## src/rtl/fetch_pkg.sv

```systemverilog
// Shared types and widths for the instruction fetch queue.
package fetch_pkg;

  localparam int unsigned INST_W = 32;
  localparam int unsigned ADDR_W = 32;

  // Fetch control states.
  typedef enum logic [1:0] {
    StIdle,
    StFetch,
    StDrain
  } fetch_state_e;

  // One queued instruction together with the address it was fetched from.
  typedef struct packed {
    logic [INST_W-1:0] inst;
    logic [ADDR_W-1:0] pc;
  } fetch_entry_t;

endpackage

```

## src/rtl/inst_fetch_queue_if.sv

```systemverilog
// Bundle of the fetch unit's memory, redirect and decode-side signals.
// master: the fetch unit. slave: the environment (memory, branch unit, decode).
interface inst_fetch_queue_if;
  import fetch_pkg::*;

  logic              imem_req;
  logic [ADDR_W-1:0] imem_addr;
  logic              imem_gnt;
  logic              imem_rvalid;
  logic [INST_W-1:0] imem_rdata;
  logic              redirect_valid;
  logic [ADDR_W-1:0] redirect_pc;
  logic              inst_valid;
  logic              inst_ready;
  logic [INST_W-1:0] inst;
  logic [ADDR_W-1:0] inst_pc;
  logic              fetch_err;

  modport master (
    output imem_req, imem_addr, inst_valid, inst, inst_pc, fetch_err,
    input  imem_gnt, imem_rvalid, imem_rdata, redirect_valid, redirect_pc, inst_ready
  );

  modport slave (
    input  imem_req, imem_addr, inst_valid, inst, inst_pc, fetch_err,
    output imem_gnt, imem_rvalid, imem_rdata, redirect_valid, redirect_pc, inst_ready
  );

endinterface

```

## src/rtl/fetch_fifo.sv

```systemverilog
// Synchronous in-order FIFO of fetched instructions with flush.
// Pointers carry one extra wrap bit so full and empty are exact.
module fetch_fifo
  import fetch_pkg::*;
#(
  parameter int unsigned DEPTH = 4,
  localparam int unsigned AW = $clog2(DEPTH)
) (
  input  logic         i_clk,
  input  logic         i_reset,
  input  logic         i_flush,
  input  logic         i_push,
  input  fetch_entry_t i_entry,
  input  logic         i_pop,
  output fetch_entry_t o_entry,
  output logic [AW:0]  o_count,
  output logic         o_full,
  output logic         o_empty
);

  fetch_entry_t r_mem [DEPTH];
  logic [AW:0]  r_wr_ptr;
  logic [AW:0]  r_rd_ptr;
  logic         w_do_push;
  logic         w_do_pop;

  assign o_count   = r_wr_ptr - r_rd_ptr;
  assign o_empty   = (r_wr_ptr == r_rd_ptr);
  assign o_full    = (o_count == (AW + 1)'(DEPTH));
  assign w_do_push = i_push & ~o_full & ~i_flush;
  assign w_do_pop  = i_pop & ~o_empty & ~i_flush;
  assign o_entry   = r_mem[r_rd_ptr[AW-1:0]];

  // Pointer update; flush and reset both empty the queue.
  always_ff @(posedge i_clk) begin
    if (i_reset || i_flush) begin
      r_wr_ptr <= '0;
      r_rd_ptr <= '0;
    end else begin
      if (w_do_push) r_wr_ptr <= r_wr_ptr + 1'b1;
      if (w_do_pop)  r_rd_ptr <= r_rd_ptr + 1'b1;
    end
  end

  // Storage write; contents need no reset since empty hides them.
  always_ff @(posedge i_clk) begin
    if (w_do_push) r_mem[r_wr_ptr[AW-1:0]] <= i_entry;
  end

endmodule

```

## src/rtl/inst_fetch_queue.sv

```systemverilog
// Instruction fetch stage: owns the PC, requests words from instruction memory under a
// credit limit, queues responses in order and hands them to decode. A redirect flushes the
// queue and discards responses still in flight.
// Optional: FETCH_MISALIGN_CHECK_EN flags misaligned redirect targets on fetch_err and parks
// fetch; without it fetch_err is 0 and the low two address bits are forced to 0.
module inst_fetch_queue
  import fetch_pkg::*;
#(
  parameter int unsigned       DEPTH    = 4,
  parameter logic [ADDR_W-1:0] RESET_PC = 32'h0000_0000,
  parameter int unsigned       PC_STEP  = 4
) (
  input logic                clk,
  input logic                reset,
  inst_fetch_queue_if.master fetch_bus
);

  localparam int unsigned CW = $clog2(DEPTH) + 1;

  fetch_state_e      r_state, w_state_d;
  logic [ADDR_W-1:0] r_pc, w_pc_d;
  logic [ADDR_W-1:0] r_resp_pc, w_resp_pc_d;
  logic [CW-1:0]     r_out, w_out_d;
  logic [CW-1:0]     r_discard, w_discard_d;
  logic              r_err, w_err_d;

  logic [CW-1:0]     w_count;
  logic              w_full;
  logic              w_empty;
  fetch_entry_t      w_head;
  fetch_entry_t      w_push_entry;
  logic              w_req;
  logic              w_grant;
  logic              w_accept;
  logic              w_redirect;
  logic              w_misalign;
  logic [ADDR_W-1:0] w_redir_pc;
  logic [CW-1:0]     w_pending;
  logic [CW:0]       w_credit;

`ifdef FETCH_MISALIGN_CHECK_EN
  assign w_redir_pc = fetch_bus.redirect_pc;
  assign w_misalign = |fetch_bus.redirect_pc[1:0];
`else
  logic w_unused_lsbs;
  assign w_unused_lsbs = ^fetch_bus.redirect_pc[1:0];
  assign w_redir_pc    = {fetch_bus.redirect_pc[ADDR_W-1:2], 2'b00};
  assign w_misalign    = 1'b0;
`endif

  assign w_redirect = fetch_bus.redirect_valid;
  // Queued plus in-flight words never exceed DEPTH, so responses always find a slot.
  assign w_credit   = (CW + 1)'(w_count) + (CW + 1)'(r_out);
  assign w_req      = (r_state == StFetch) && (w_credit < (CW + 1)'(DEPTH));
  assign w_grant    = w_req & fetch_bus.imem_gnt;
  assign w_accept   = fetch_bus.imem_rvalid & (r_discard == '0);
  // Everything still owed by memory once this cycle's grant and response are counted.
  assign w_pending  = r_discard + r_out + CW'(w_grant) - CW'(fetch_bus.imem_rvalid);

  assign w_push_entry = '{inst: fetch_bus.imem_rdata, pc: r_resp_pc};

  fetch_fifo #(
    .DEPTH(DEPTH)
  ) u_fifo (
    .i_clk   (clk),
    .i_reset (reset),
    .i_flush (w_redirect),
    .i_push  (w_accept & ~w_redirect & ~w_full),
    .i_entry (w_push_entry),
    .i_pop   (fetch_bus.inst_ready & ~w_redirect),
    .o_entry (w_head),
    .o_count (w_count),
    .o_full  (w_full),
    .o_empty (w_empty)
  );

  assign fetch_bus.imem_req   = w_req;
`ifdef FETCH_MISALIGN_CHECK_EN
  assign fetch_bus.imem_addr  = w_req ? r_pc : '0;
`else
  assign fetch_bus.imem_addr  = w_req ? {r_pc[ADDR_W-1:2], 2'b00} : '0;
`endif
  assign fetch_bus.inst_valid = ~w_empty;
  assign fetch_bus.inst       = w_empty ? '0 : w_head.inst;
  assign fetch_bus.inst_pc    = w_empty ? '0 : w_head.pc;
  assign fetch_bus.fetch_err  = r_err;

  // Next-state: redirect overrides everything, otherwise normal grant/response accounting.
  always_comb begin
    w_state_d   = r_state;
    w_pc_d      = r_pc;
    w_resp_pc_d = r_resp_pc;
    w_out_d     = r_out;
    w_discard_d = r_discard;
    w_err_d     = r_err;
    if (w_redirect) begin
      w_pc_d      = w_redir_pc;
      w_resp_pc_d = w_redir_pc;
      w_out_d     = '0;
      w_discard_d = w_pending;
      w_err_d     = w_misalign;
      if (w_pending != '0) begin
        w_state_d = StDrain;
      end else if (w_misalign) begin
        w_state_d = StIdle;
      end else begin
        w_state_d = StFetch;
      end
    end else begin
      if (w_grant) w_pc_d = r_pc + ADDR_W'(PC_STEP);
      if (fetch_bus.imem_rvalid && (r_discard != '0)) w_discard_d = r_discard - 1'b1;
      w_out_d = r_out + CW'(w_grant) - CW'(w_accept);
      // Responses arrive in request order and requests are sequential from the last target.
      if (w_accept) w_resp_pc_d = r_resp_pc + ADDR_W'(PC_STEP);
      unique case (r_state)
        StIdle:  if (!r_err) w_state_d = StFetch;
        StFetch: w_state_d = StFetch;
        StDrain: if (r_discard == '0) w_state_d = r_err ? StIdle : StFetch;
        default: w_state_d = StIdle;
      endcase
    end
  end

  // State registers with synchronous reset.
  always_ff @(posedge clk) begin
    if (reset) begin
      r_state   <= StIdle;
      r_pc      <= RESET_PC;
      r_resp_pc <= RESET_PC;
      r_out     <= '0;
      r_discard <= '0;
      r_err     <= 1'b0;
    end else begin
      r_state   <= w_state_d;
      r_pc      <= w_pc_d;
      r_resp_pc <= w_resp_pc_d;
      r_out     <= w_out_d;
      r_discard <= w_discard_d;
      r_err     <= w_err_d;
    end
  end

endmodule

```

## src/flat_wrapper.sv

```systemverilog
// flat-port wrapper written by rule: the top's interface ports become plain ports
module inst_fetch_queue_flat import fetch_pkg::*;
#(
  parameter int unsigned       DEPTH    = 4,
  parameter logic [ADDR_W-1:0] RESET_PC = 32'h0000_0000,
  parameter int unsigned       PC_STEP  = 4
)
  (clk, reset, fetch_bus_imem_req, fetch_bus_imem_addr, fetch_bus_inst_valid, fetch_bus_inst, fetch_bus_inst_pc, fetch_bus_fetch_err, fetch_bus_imem_gnt, fetch_bus_imem_rvalid, fetch_bus_imem_rdata, fetch_bus_redirect_valid, fetch_bus_redirect_pc, fetch_bus_inst_ready);
  inst_fetch_queue_if fetch_bus_i ();
  input logic clk;
  input logic reset;
  output wire logic [$bits(fetch_bus_i.imem_req)-1:0] fetch_bus_imem_req;
  output wire logic [$bits(fetch_bus_i.imem_addr)-1:0] fetch_bus_imem_addr;
  output wire logic [$bits(fetch_bus_i.inst_valid)-1:0] fetch_bus_inst_valid;
  output wire logic [$bits(fetch_bus_i.inst)-1:0] fetch_bus_inst;
  output wire logic [$bits(fetch_bus_i.inst_pc)-1:0] fetch_bus_inst_pc;
  output wire logic [$bits(fetch_bus_i.fetch_err)-1:0] fetch_bus_fetch_err;
  input wire logic [$bits(fetch_bus_i.imem_gnt)-1:0] fetch_bus_imem_gnt;
  input wire logic [$bits(fetch_bus_i.imem_rvalid)-1:0] fetch_bus_imem_rvalid;
  input wire logic [$bits(fetch_bus_i.imem_rdata)-1:0] fetch_bus_imem_rdata;
  input wire logic [$bits(fetch_bus_i.redirect_valid)-1:0] fetch_bus_redirect_valid;
  input wire logic [$bits(fetch_bus_i.redirect_pc)-1:0] fetch_bus_redirect_pc;
  input wire logic [$bits(fetch_bus_i.inst_ready)-1:0] fetch_bus_inst_ready;
  assign fetch_bus_imem_req = fetch_bus_i.imem_req;
  assign fetch_bus_imem_addr = fetch_bus_i.imem_addr;
  assign fetch_bus_inst_valid = fetch_bus_i.inst_valid;
  assign fetch_bus_inst = fetch_bus_i.inst;
  assign fetch_bus_inst_pc = fetch_bus_i.inst_pc;
  assign fetch_bus_fetch_err = fetch_bus_i.fetch_err;
  assign fetch_bus_i.imem_gnt = fetch_bus_imem_gnt;
  assign fetch_bus_i.imem_rvalid = fetch_bus_imem_rvalid;
  assign fetch_bus_i.imem_rdata = fetch_bus_imem_rdata;
  assign fetch_bus_i.redirect_valid = fetch_bus_redirect_valid;
  assign fetch_bus_i.redirect_pc = fetch_bus_redirect_pc;
  assign fetch_bus_i.inst_ready = fetch_bus_inst_ready;
  inst_fetch_queue #(.DEPTH(DEPTH), .RESET_PC(RESET_PC), .PC_STEP(PC_STEP)) u_core (.clk(clk), .reset(reset), .fetch_bus(fetch_bus_i));
endmodule
```

## config.mk

```make
export PLATFORM = asap7
export DESIGN_NAME = inst_fetch_queue_flat
export DESIGN_NICKNAME = d
export VERILOG_FILES = /design/src/rtl/fetch_pkg.sv /design/src/rtl/inst_fetch_queue_if.sv /design/src/rtl/fetch_fifo.sv /design/src/rtl/inst_fetch_queue.sv /design/src/flat_wrapper.sv
export SDC_FILE = /design/constraint.sdc
export NUM_CORES = 1
export LEC_CHECK = 0
export BUFFER_PORTS_ARGS = -buffer_cell BUFx4_ASAP7_75t_R
export CAP_MARGIN = 5
export CORE_MARGIN = 2
export CORE_UTILIZATION = 50
export CORNER = TC
export CTS_CLUSTER_SIZE = 25
export DETAILED_ROUTE_END_ITERATION = 8
export PLACE_DENSITY_LB_ADDON = 0.2
export SETUP_SLACK_MARGIN = 15.0
export SYNTH_ARGS = -nofsm -noshare
export SYNTH_HDL_FRONTEND = slang
export SYNTH_SLANG_ARGS = --single-unit
```

## constraint.sdc

```tcl
# times in ps, capacitances in fF
create_clock -name clk -period 1560 [get_ports clk]
set_input_delay 312 -clock clk [delete_from_list [all_inputs] [get_ports clk]]
set_output_delay 312 -clock clk [all_outputs]
set_load 1 [all_outputs]
```

# Word-level counts from Yosys, hierarchy flattened
# Memories as Yosys holds them, arrays and structs flattened. A register that Yosys moved wholly into a read port is not among the register bits.
# Index checks and enable logic that the tools add are counted.
# W data, S select, Z words.
# totals
ff_bits	78
ramBits	256
inputBits	70
out_inout_bits	99
wordCells	69
n_memories	1
# mem_list
name	words	word_bits	read_ports	rd_clocked_by_memory_dff	wr	line	rtl
u_core.u_fifo.r_mem	4	64	1	1	1	fetch_fifo.sv:21	fetch_entry_t r_mem [DEPTH];
# classes
n_addsub	12
magnitude_cmp	1
eq_ne	5
n_mux	17
bitwise_logic	12
reduce_logical	12
# ops
op	n
$mux W32	7
$add A32 B3 Y32 const B	2
$mux W2	5
$and A1 B1 Y1	9
$add A3 B1 Y3	2
$add A3 B1 Y3 const B	2
$mux W3	2
$reduce_bool A2 Y1	3
$reduce_bool A3 Y1	2
$sub A3 B1 Y3	2
$add A3 B3 Y4	1
$lt A4 B3 Y1 const B	1
$pmux W2 S2	1
$reduce_or A2 Y1	2
$add A3 B3 Y3	1
$eq A3 B3 Y1	1
$eq A3 B3 Y1 const B	1
$logic_not A3 Y1	1
$ne A3 B2 Y1 const B	1
$not A1 Y1	3
$sub A3 B1 Y3 const B	1
$sub A3 B3 Y3	1
$eq A2 B1 Y1 const B	1
$eq A2 B2 Y1 const B	1
4 further kinds	6

# Logic depth before layout (Yosys ltp)
# Gate-level depths: netlist (run 1).
# depth
depth_word	10
ltp_mapped	18
mapped_depth_nobuf	15

# Hierarchy
# A second synthesis (run 1) with hierarchy kept.
# hier_totals
hier_cells	2099
hier_area_um2	279.265
# modules_own_cells
module	n_inst	cells_per_inst	area_each_um2	seq_area_each_um2
fetch_fifo	1	1487	207.226	76.982
inst_fetch_queue	1	612	72.040	19.829

# Worst setup path before layout (run 1)
# No wires, ideal clock.
# synth_path
kind	reg-to-output
startpoint	register u_core.u_fifo.r_wr_ptr[1]
endpoint	output port fetch_bus_imem_addr[10]
t_arrival_ps	398.0
required_ps	1248.0
setup_slack_ps	850.0
path_stages_with_launch	11
path_buffers	4
cell_sequence	DFFHQNx1 INVx1 BUFx2 BUFx2 FAx1 AO21x1 NOR2x1 OR5x1 BUFx2 BUFx2 NOR2x1
# synth_between
elab_chain_cells	5
# synth_rtl
item	line	rtl
start, declared	fetch_fifo.sv:22	logic [AW:0] r_wr_ptr;
start signal, assigned	fetch_fifo.sv:40	if (w_do_push) r_wr_ptr <= r_wr_ptr + 1'b1;
$sub A3 B3 Y3	fetch_fifo.sv:27	assign o_count = r_wr_ptr - r_rd_ptr;
$add A3 B3 Y4	inst_fetch_queue.sv:53	assign w_credit = (CW + 1)'(w_count) + (CW + 1)'(r_out);
$lt A4 B3 Y1	inst_fetch_queue.sv:54	assign w_req = (r_state == StFetch) && (w_credit < (CW + 1)'(DEPTH));
$logic_and A1 B1 Y1	inst_fetch_queue.sv:54	
$mux W32	inst_fetch_queue.sv:81	assign fetch_bus.imem_addr = w_req ? {r_pc[ADDR_W-1:2], 2'b00} : '0;
end, declared	flat_wrapper.sv:13	output wire logic [$bits(fetch_bus_i.imem_addr)-1:0] fetch_bus_imem_addr;
# Every way passes these cells.

# Worst setup path in the final report (run 1)
# layout_path
startpoint	register u_core.u_fifo.r_wr_ptr[1]
endpoint	output port fetch_bus_imem_addr[7]
# Same word-level chain as after synthesis.

==> flow_summary.toml, run 1 <==
[worst_setup_path]
required_ps = 1248
reg2reg_slack_ps = 811
cpMostUsedCell = "NOR2x1"
slowest_stage = "DFFHQNx2"
crit_type = "flop to output pin"
cp-end-kind = "output pin"
crit_chain = "INVx2, FAx1, AO21x1, NOR2x1, OR5x1, BUFx3, NOR2x1, BUFx4"
cp.arrival_ps = 561
crit_path_max_fanout = 31
startpoint_type = "flop"
slowest_delay_ps = 114

[sta]
worst_slack_ps = 687.1
min_period_ps = 872.9
rsz0062_at_grt = "false"
slew_violations = 0
tns_ps = 0
worst_clock_skew_ps = 9.292
fmax_ghz = 1.146
slew_headroom_pct = 14.18
hold_violations = 0
worst_slew_pin_slew_ps = 274.6
period_share_pct = 55.96
setup_violations = 0

[synthesis]
async_reset_ff_share_pct = 0
yosysMostFrequentCell = "DFFHQNx1"
synthDistinctLibCells = 39
synth_area_leaders = "DFFHQNx1 38%, OA211x2 6.7%, NAND2x1 6.6%"
syn_inst = 1967
synth_comb_area_leader = "compound AO/OA/AOI/OAI gates"
yosysSeqAreaShare_pct = 38.48
synth.top_cells.by_count = "324 x DFFHQNx1, 187 x INVx1, 185 x NAND2x1"
synthAdderAreaFrac_pct = 0.3326
synthSimpleGateAreaFrac_pct = 22.62
synth-xor-area-share_pct = 1.764
yosys.area.top_type = "DFFHQNx1"
ys.flop_type = "DFFHQNx1"
synth_top_area_share_pct = 38.48
yosysWarningCount = 1
synth_seq_cells = 324
synth_compound_area_share_pct = 27.72
avgSynthCellArea_um2 = 0.1248
netlist_area_um2 = 245.5

[routing]
postRouteAntennaNets = 0
wl_per_cell_um = 2.520
wl_um = 5436
m3_length_um = 2577
vias = 17200
first_pass_iters = 4
drt-m2-wl_um = 2179
route.m4.wl_um = 582
vias_per_cell = 7.975
first_iter_violations = 436
drc = 0

[clock_tree]
clock_path_buffers = 3
cts_sinks = 324
ctsResizeCount = 0
htree_num_levels = 1
clk_pin_slew_ps = 19
clkLatencyLatePin_ps = 91
cts_inserted_buffers = 20
hold_buffers = 0
root_buffer = "BUFx8"
postCtsSetupRepairBufs = 0
cts_tree = "done"

[worst_hold_path]
hp-class = "flop to flop"

[power_and_ir_drop]
peakVddDrop_mv = 1.850
p_per_area_nw_per_um2 = 3059
power.total_mw = 0.8041
p_leak_nw = 253.2

[global_routing]
grt.overflow.total = 0
grt_first_pass_wirelength_um = 8336
grt_max_degree = 179
groute.usage.overall_pct = 9.260
grt_pass1_vias = 15340

[placed_design]
port_buffers = 161
place.gp.congestion = 0.5494
dpl.hpwl_um = 3406
placed_area_um2 = 254.4
preCtsSetupSlack_ps = 708.5

[floorplan]
rows = 81
io_pins = 169
die_y_um = 26.16
dieArea_um2 = 684.3
core-area_um2 = 483.0
start_util_pct = 50.83
die_x_um = 26.16

[layout]
stdcell_area_um2 = 262.8
area_growth_pct = 7.061
diodes = 0
drive_gt1_share_pct = 32.43
final_nets = 2055

[outcome]
status = "finished, final reports clean"

[job]
max_cap_violations = 0
-- registers in the layout, indices dropped and copies added, names as in the netlist, named ones only --
| name | flops |
|---|---|
| u_core.u_fifo.r_mem | 248 |
| u_core.r_pc | 30 |
| u_core.r_resp_pc | 30 |
| u_core.r_discard | 3 |
| u_core.r_out | 3 |
| u_core.u_fifo.r_rd_ptr | 3 |
| u_core.u_fifo.r_wr_ptr | 3 |
| u_core.r_state | 2 |
-- power by group --
group | internal (mW) | total [mW] | switching [mW]
Clock | 0.105 | 0.195 | 0.0901
Sequential | 0.342 | 0.394 | 0.0513
Combinational | 0.125 | 0.215 | 0.0905
-- cell families after synthesis --
| logic type | count (synthesis) |
|---|---|
| compound gates | 621 |
| simple gates | 615 |
| buf+inv | 375 |
| flops | 324 |
| xor+xnor | 27 |
| fa+ha+maj | 4 |
| other cells | 1 |
-- worst paths after layout --
check,end,from,cells past startpoint
hold reg to reg,u_core.u_fifo.r_mem[2][23]$_DFFE_PP_,u_core.u_fifo.r_mem[2][23]$_DFFE_PP_,1
setup / recovery,fetch_bus_imem_addr[7],u_core.u_fifo.r_wr_ptr[1]$_SDFFE_PP0P_,8
setup reg to reg,u_core.r_state[1]$_SDFFE_PP0P_,u_core.u_fifo.r_wr_ptr[1]$_SDFFE_PP0P_,15
hold / removal,u_core.u_fifo.r_mem[2][23]$_DFFE_PP_,u_core.u_fifo.r_mem[2][23]$_DFFE_PP_,1
-- layout make-up --
cell class / instances / area (µm²)
clock buffers: 32 / 7.815
clock inverters: 4 / 0.6269
fillers: 2493 / 220.2
inverters: 187 / 8.209
multi-input cells: 1267 / 128.7
flip-flops and latches: 324 / 94.54
well taps: 162 / 4.724
tie cells: 5 / 0.2187
repair buffers: 176 / 17.98
-- critical path: cells and delay by family, from the launching register on --
kind	cells	cell delay (ps)
AOI/OAI and AO/OA	1	39
adders and majority gates	1	96
buffers and inverters	3	113
DFF	1	114
and+or+nand+nor	3	95
-- stage by stage --
step	cells	hold WS, ps	utilization (%)
after detailed placement	2121	53.15	52.67
after global placement	2121	52.67	52.67
after floorplan	1971	51.52	-
after CTS	2157	53.16	54.42
final	2157	52.84	54.42
after global routing	2157	53.84	54.42
-- placed cells by master (no fill, tap or decap), types with 32 or more instances in the layout --
cell type	Yosys	layout
OR3x1	58	58
INVx1	187	185
NOR2x1	88	88
NAND2x1	185	185
AO21x1	162	162
DFFHQNx1	324	321
OA211x2	140	140
AND2x2	99	99
BUFx4	0	161
OA21x2	129	129
AOI21x1	114	114
OR4x1	32	32
AND3x1	94	94
-- per-layer routing --
layer | vias to the layer above | track usage [%] | share of wire (%)
M7 | - | 0 | 0
M6 | 0 | 0 | 0
M5 | 0 | 1.182 | 1.8
M4 | 98 | 2.964 | 11
M3 | 958 | 18.43 | 47
M2 | 9442 | 22.42 | 40
M1 | 6705 | - | -
No activity file was read; power rests on OpenSTA's default activity.
==> run 2: changes to the inputs <==
--- a/config.mk
+++ b/config.mk
@@ -5,6 +5,7 @@
 export SDC_FILE = /design/constraint.sdc
 export NUM_CORES = 1
 export LEC_CHECK = 0
+export ABC_AREA = 1
 export BUFFER_PORTS_ARGS = -buffer_cell BUFx4_ASAP7_75t_R
 export CAP_MARGIN = 5
 export CORE_MARGIN = 2
==> constraint.sdc (replaced) <==
# times in ps, capacitances in fF
create_clock -name clk -period 790 [get_ports clk]
set_input_delay 158 -clock clk [delete_from_list [all_inputs] [get_ports clk]]
set_output_delay 158 -clock clk [all_outputs]
set_load 1 [all_outputs]
==> flow_summary.toml, run 2 <==
[outcome]
status = "finished, violations left"
violations = "slew limit"

[synthesis]
synth_top_area_share_pct = 39.61
yosysWarningCount = 1
yosysMostFrequentCell = "AO21x1"
async_reset_ff_share_pct = 0
synth.top_cells.by_count = "530 x AO21x1, 324 x DFFHQNx1, 307 x NOR2x1"
yosys.area.top_type = "DFFHQNx1"
synth_seq_cells = 324
synthDistinctLibCells = 39
netlist_area_um2 = 238.5
avgSynthCellArea_um2 = 0.1276
synth_area_leaders = "DFFHQNx1 40%, AO21x1 19%, NOR2x1 11%"
ys.flop_type = "DFFHQNx1"
yosysSeqAreaShare_pct = 39.61
syn_inst = 1869

[routing]
vias_per_cell = 7.635
first_iter_violations = 392
drt-m2-wl_um = 2094
postRouteAntennaNets = 0
vias = 16020
route.m4.wl_um = 523
m3_length_um = 2336
first_pass_iters = 4
wl_um = 5037
drc = 0
wl_per_cell_um = 2.401

[floorplan]
dieArea_um2 = 667.8
core-area_um2 = 470.1
die_y_um = 25.84
die_x_um = 25.84
start_util_pct = 50.75
io_pins = 169
rows = 80

[layout]
mostFrequentLayoutCell = "AO21x1"
nFillCells = 2435
multiInputGateArea_um2 = 124.9
final_nets = 2002
layout.cells.non_filler = 2098
register_area_um2 = 94.52
drive_gt1_share_pct = 20.59
final_util_pct = 54.23
diodes = 0
largest_reg_flops = 248
stdcell_area_um2 = 254.9
final_cell_mix = "530 x AO21x1, 322 x DFFHQNx1, 307 x NOR2x1"
area_growth_pct = 6.858

[global_routing]
grt_pass1_vias = 14680
grt_first_pass_wirelength_um = 7854
grt.overflow.total = 0
groute.usage.overall_pct = 8.745
grt_max_degree = 125

[job]
max_cap_violations = 0

[sta]
setup_violations = 0
rsz0062_at_grt = "false"
slew_headroom_pct = -4.270
slew_violations = 14
min_period_ps = 644.6
worst_clock_skew_ps = 8.411
worst_slew_pin_slew_ps = 333.7
tns_ps = 0
period_share_pct = 81.59
hold_violations = 0
fmax_ghz = 1.551

[worst_setup_path]
reg2reg_slack_ps = 145
r2r-start = "u_core.u_fifo.r_wr_ptr[0]$_SDFFE_PP0P_"
reg2regPathDepth = 16
crit_path_max_fanout = 32
required_ps = 861
startpoint_type = "flop"
worstReg2RegEnd = "u_core.r_state[0]$_SDFFE_PP0P_"
cp.arrival_ps = 715
cp-end-kind = "flop"
crit_type = "flop to flop"
crit_end = "u_core.r_state[0]$_SDFFE_PP0P_"
cp-startpoint = "u_core.u_fifo.r_wr_ptr[0]$_SDFFE_PP0P_"

[placed_design]
placed_area_um2 = 247.2
port_buffers = 161
dp.cells = 2067
place.gp.congestion = 0.5661
dpl.hpwl_um = 3174

[power_and_ir_drop]
p_int_mw = 1.079
p_leak_nw = 237.8
swShare_pct = 27.28
p_seq_share_pct = 49.7
switchingPower_mw = 0.4048
p_per_area_nw_per_um2 = 5821
p_comb_share_pct = 25.5
peakVddDrop_mv = 4.084
power_frac_clock_pct = 24.8

[clock_tree]
root_buffer = "BUFx8"
hold_buffers = 0
postCtsSetupRepairBufs = 0
clock_path_buffers = 3
cts_sinks = 324
ctsResizeCount = 0
clkLatencyLatePin_ps = 89
clk_pin_slew_ps = 17
htree_num_levels = 1
cts_tree = "done"
cts_inserted_buffers = 19

[worst_hold_path]
hp-class = "flop to flop"
whs_path_depth = 1
run 2: cell types whose count changed after synthesis, moves of 50 or more:
| cell | change |
|---|---|
| AND3x1 | -65 |
| AO21x1 | +368 |
| AOI21x1 | -50 |
| AOI22x1 | +63 |
| BUFx2 | -88 |
| INVx1 | -89 |
| NAND2x1 | -136 |
| NOR2x1 | +219 |
| OA211x2 | -139 |
| OA21x2 | -84 |
run 2: power by group through the flow:
stage	clock (mW)	combinational (mW)	sequential [mW]
5_1_grt	0.387	0.397	0.742
2_1_floorplan	0	0.343	0.747
3_5_place_dp	0	0.376	0.754
4_1_cts	0.374	0.378	0.738
3_3_place_gp	0	0.373	0.753
6_report	0.369	0.378	0.737
run 2: cells by family (layout without fill, tap and decap cells):
family	after synthesis	in the layout	synth area share, %
AND/OR/NAND/NOR	513	513	19.39
adder cells (fa/ha/maj)	4	4	0.3423
buffers and inverters	246	311	8.013
other	1	5	0.01834
flip-flops	324	324	39.61
AO/OA/AOI/OAI	758	758	31.08
XOR/XNOR	23	23	1.546
run 2: stage by stage:
| step | worst slack [ps] | hold WS [ps] | total power, mW |
|---|---|---|---|
| 2_1_floorplan | 268.1 | 56.62 | 1.090 |
| 3_3_place_gp | 161.2 | 59.67 | 1.126 |
| 4_1_cts | 148.6 | 60.42 | 1.490 |
| 6_report | 145.4 | 60.18 | 1.484 |
| 3_5_place_dp | 154.1 | 59.68 | 1.130 |
| 5_1_grt | 122.7 | 61.69 | 1.526 |
run 2: metal layers:
metal | share of wire, % | track usage (%)
M6 | 0 | 0
M3 | 46 | 17.18
M4 | 10 | 2.908
M7 | 0 | 0
M5 | 1.6 | 1.148
M2 | 42 | 21.32
run 2: cell type report:
cell class                 count  area share [%]
clock inverter                 3         0.09724
tie                            5         0.08580
tap                          160           1.830
timing repair buffer         177           7.156
multi-input combinational   1298           49.00
clock buffer                  28           2.917
sequential                   324           37.08
inverter                     103           1.830
run 2: critical path, cell delays in order (launching register included):
cell,delay [ps]
DFFHQNx1,76
NAND2x1,30
FAx1,78
AOI21x1,21
AND2x2,22
OR3x1,20
NOR2x2,42
NAND2x2,60
INVx2,37
FAx1,32
INVx1,21
FAx1,29
XNOR2x2,43
XOR2x2,29
OR3x1,27
AO21x1,25
AOI211x1,15
run 2: worst min-delay path by stage:
stage | slack, ps | from | end
global placement | 60 | u_core.r_pc[11]$_SDFFE_PP0P_ | u_core.r_pc[11]$_SDFFE_PP0P_
finish | 60 | u_core.r_pc[11]$_SDFFE_PP0P_ | u_core.r_pc[11]$_SDFFE_PP0P_
CTS | 60 | u_core.r_pc[11]$_SDFFE_PP0P_ | u_core.r_pc[11]$_SDFFE_PP0P_
floorplan | 57 | u_core.r_pc[11]$_SDFFE_PP0P_ | u_core.r_pc[11]$_SDFFE_PP0P_
detailed placement | 60 | u_core.r_pc[11]$_SDFFE_PP0P_ | u_core.r_pc[11]$_SDFFE_PP0P_
global route | 62 | u_core.r_pc[11]$_SDFFE_PP0P_ | u_core.r_pc[11]$_SDFFE_PP0P_
==> run 3: changes to the inputs <==
==> constraint.sdc (replaced) <==
# times in ps, capacitances in fF
create_clock -name clk -period 640 [get_ports clk]
set_input_delay 128 -clock clk [delete_from_list [all_inputs] [get_ports clk]]
set_output_delay 128 -clock clk [all_outputs]
set_load 1 [all_outputs]
==> flow_summary.toml, run 3 (same netlist as run 2, synthesis figures left out) <==
[worst_setup_path]
r2r-start = "u_core.u_fifo.r_wr_ptr[0]$_SDFFE_PP0P_"
cp.arrival_ps = 468
crit_type = "flop to output pin"
reg2reg_slack_ps = 73
cp-end-kind = "output pin"
slowest_stage = "DFFHQNx1"
cpMostUsedCell = "AND2x2"
startpoint_type = "flop"
crit_chain = "NAND2x1, FAx1, AOI21x1, AND2x2, OR3x1, NOR2x2, BUFx3, AND2x2, BUFx4"
slowest_delay_ps = 76
reg2regPathDepth = 16
worstReg2RegEnd = "u_core.r_state[0]$_SDFFE_PP0P_"
required_ps = 512
crit_path_max_fanout = 31

[sta]
setup_violations = 0
fmax_ghz = 1.678
min_period_ps = 596.1
worst_slack_ps = 43.89
slew_violations = 0
timing.hold.ws_ps = 58.98
period_share_pct = 93.14
worst_slew_pin_slew_ps = 255.0
worst_clock_skew_ps = 9.344
hold_violations = 0
slew_headroom_pct = 20.32
rsz0062_at_grt = "false"
tns_ps = 0

[clock_tree]
postCtsSetupRepairBufs = 0
cts_tree = "done"
cts_inserted_buffers = 19
root_buffer = "BUFx8"
ctsResizeCount = 0
cts_sinks = 324
htree_num_levels = 1
clkLatencyLatePin_ps = 90
clock_path_buffers = 3
clk_pin_slew_ps = 17
hold_buffers = 0

[layout]
area_growth_pct = 7.035
final_nets = 2007
diodes = 0
final_cell_mix = "530 x AO21x1, 322 x DFFHQNx1, 307 x NOR2x1"
drive_gt1_share_pct = 20.87
largest_reg_flops = 248
mostFrequentLayoutCell = "AO21x1"

[global_routing]
grt.m2_usage_pct = 21.37
grt_first_pass_wirelength_um = 7767
globalRoutem3Util_pct = 17.03
grt_max_degree = 125
busiest_layer = "M2"
grt.overflow.total = 0
grt_use_m4_pct = 2.530
groute.usage.overall_pct = 8.664
grt_pass1_vias = 14510

[routing]
postRouteAntennaNets = 0
route.m4.wl_um = 472
m3_length_um = 2335
vias_per_cell = 7.578
first_iter_violations = 296
wl_per_cell_um = 2.381
drc = 0
vias = 15950
first_pass_iters = 4
drt-m2-wl_um = 2117
wl_um = 5011

[floorplan]
rows = 80
core-area_um2 = 470.1
dieArea_um2 = 667.8
die_x_um = 25.84
io_pins = 169
start_util_pct = 50.75
die_y_um = 25.84

[placed_design]
dpl.hpwl_um = 3176
preCtsSetupSlack_ps = 71.81
place.gp.congestion = 0.5499
port_buffers = 161

[outcome]
status = "finished, final reports clean"

[power_and_ir_drop]
p_leak_nw = 238.4
p_per_area_nw_per_um2 = 7085
peakVddDrop_mv = 4.683
power.total_mw = 1.809

[job]
max_cap_violations = 0

[worst_hold_path]
hp-class = "flop to flop"
hold_end = "u_core.r_pc[11]$_SDFFE_PP0P_"
whs_path_depth = 1
hold_start = "u_core.r_pc[11]$_SDFFE_PP0P_"
run 3: area by class of cell:
class	count	area (µm²)
Fill cell	2543	214.7
Multi-Input combinational cell	1298	124.9
Sequential cell	324	94.52
Timing Repair Buffer	182	18.91
Clock buffer	30	6.940
Inverter	103	4.666
Tap cell	160	4.666
Clock inverter	3	0.4957
Tie cell	5	0.2187
run 3: per-stage QoR:
stage,instances,cell area (µm²),util [%]
finish,2105,255.3,54.32
global route,2105,255.3,54.32
CTS,2105,255.3,54.32
detailed placement,2072,247.9,52.74
global placement,2072,247.9,52.74
floorplan,1873,238.7,-
run 3: worst max path at each step:
stage                                           start                        endpoint
6_report       u_core.u_fifo.r_wr_ptr[0]$_SDFFE_PP0P_         fetch_bus_imem_addr[30]
5_1_grt        u_core.u_fifo.r_wr_ptr[0]$_SDFFE_PP0P_         fetch_bus_imem_addr[25]
3_5_place_dp   u_core.u_fifo.r_wr_ptr[0]$_SDFFE_PP0P_  u_core.r_state[1]$_SDFFE_PP0P_
4_1_cts        u_core.u_fifo.r_wr_ptr[0]$_SDFFE_PP0P_         fetch_bus_imem_addr[25]
3_3_place_gp   u_core.u_fifo.r_wr_ptr[0]$_SDFFE_PP0P_  u_core.r_state[1]$_SDFFE_PP0P_
2_1_floorplan  u_core.u_fifo.r_wr_ptr[1]$_SDFFE_PP0P_  u_core.r_state[0]$_SDFFE_PP0P_
run 3: layer usage:
metal | part of all wire [%] | up-vias
M3 | 47 | 731
M4 | 9.4 | 90
M2 | 42 | 8735
M7 | 0 | -
M6 | 0 | 0
M5 | 1.7 | 0
M1 | - | 6396
run 3: worst max-delay path, delay by kind of cell (launching register included):
| kind | cells | cell delay (ps) |
|---|---|---|
| fa+ha+maj | 1 | 72 |
| compound gates | 1 | 17 |
| buf+inv | 2 | 65 |
| flops | 1 | 76 |
| simple gates | 5 | 138 |
run 3: report_power, final:
group	total, mW	switching [mW]	internal, mW
Clock	0.433	0.208	0.225
Sequential	0.910	0.0872	0.823
Combinational	0.466	0.203	0.263
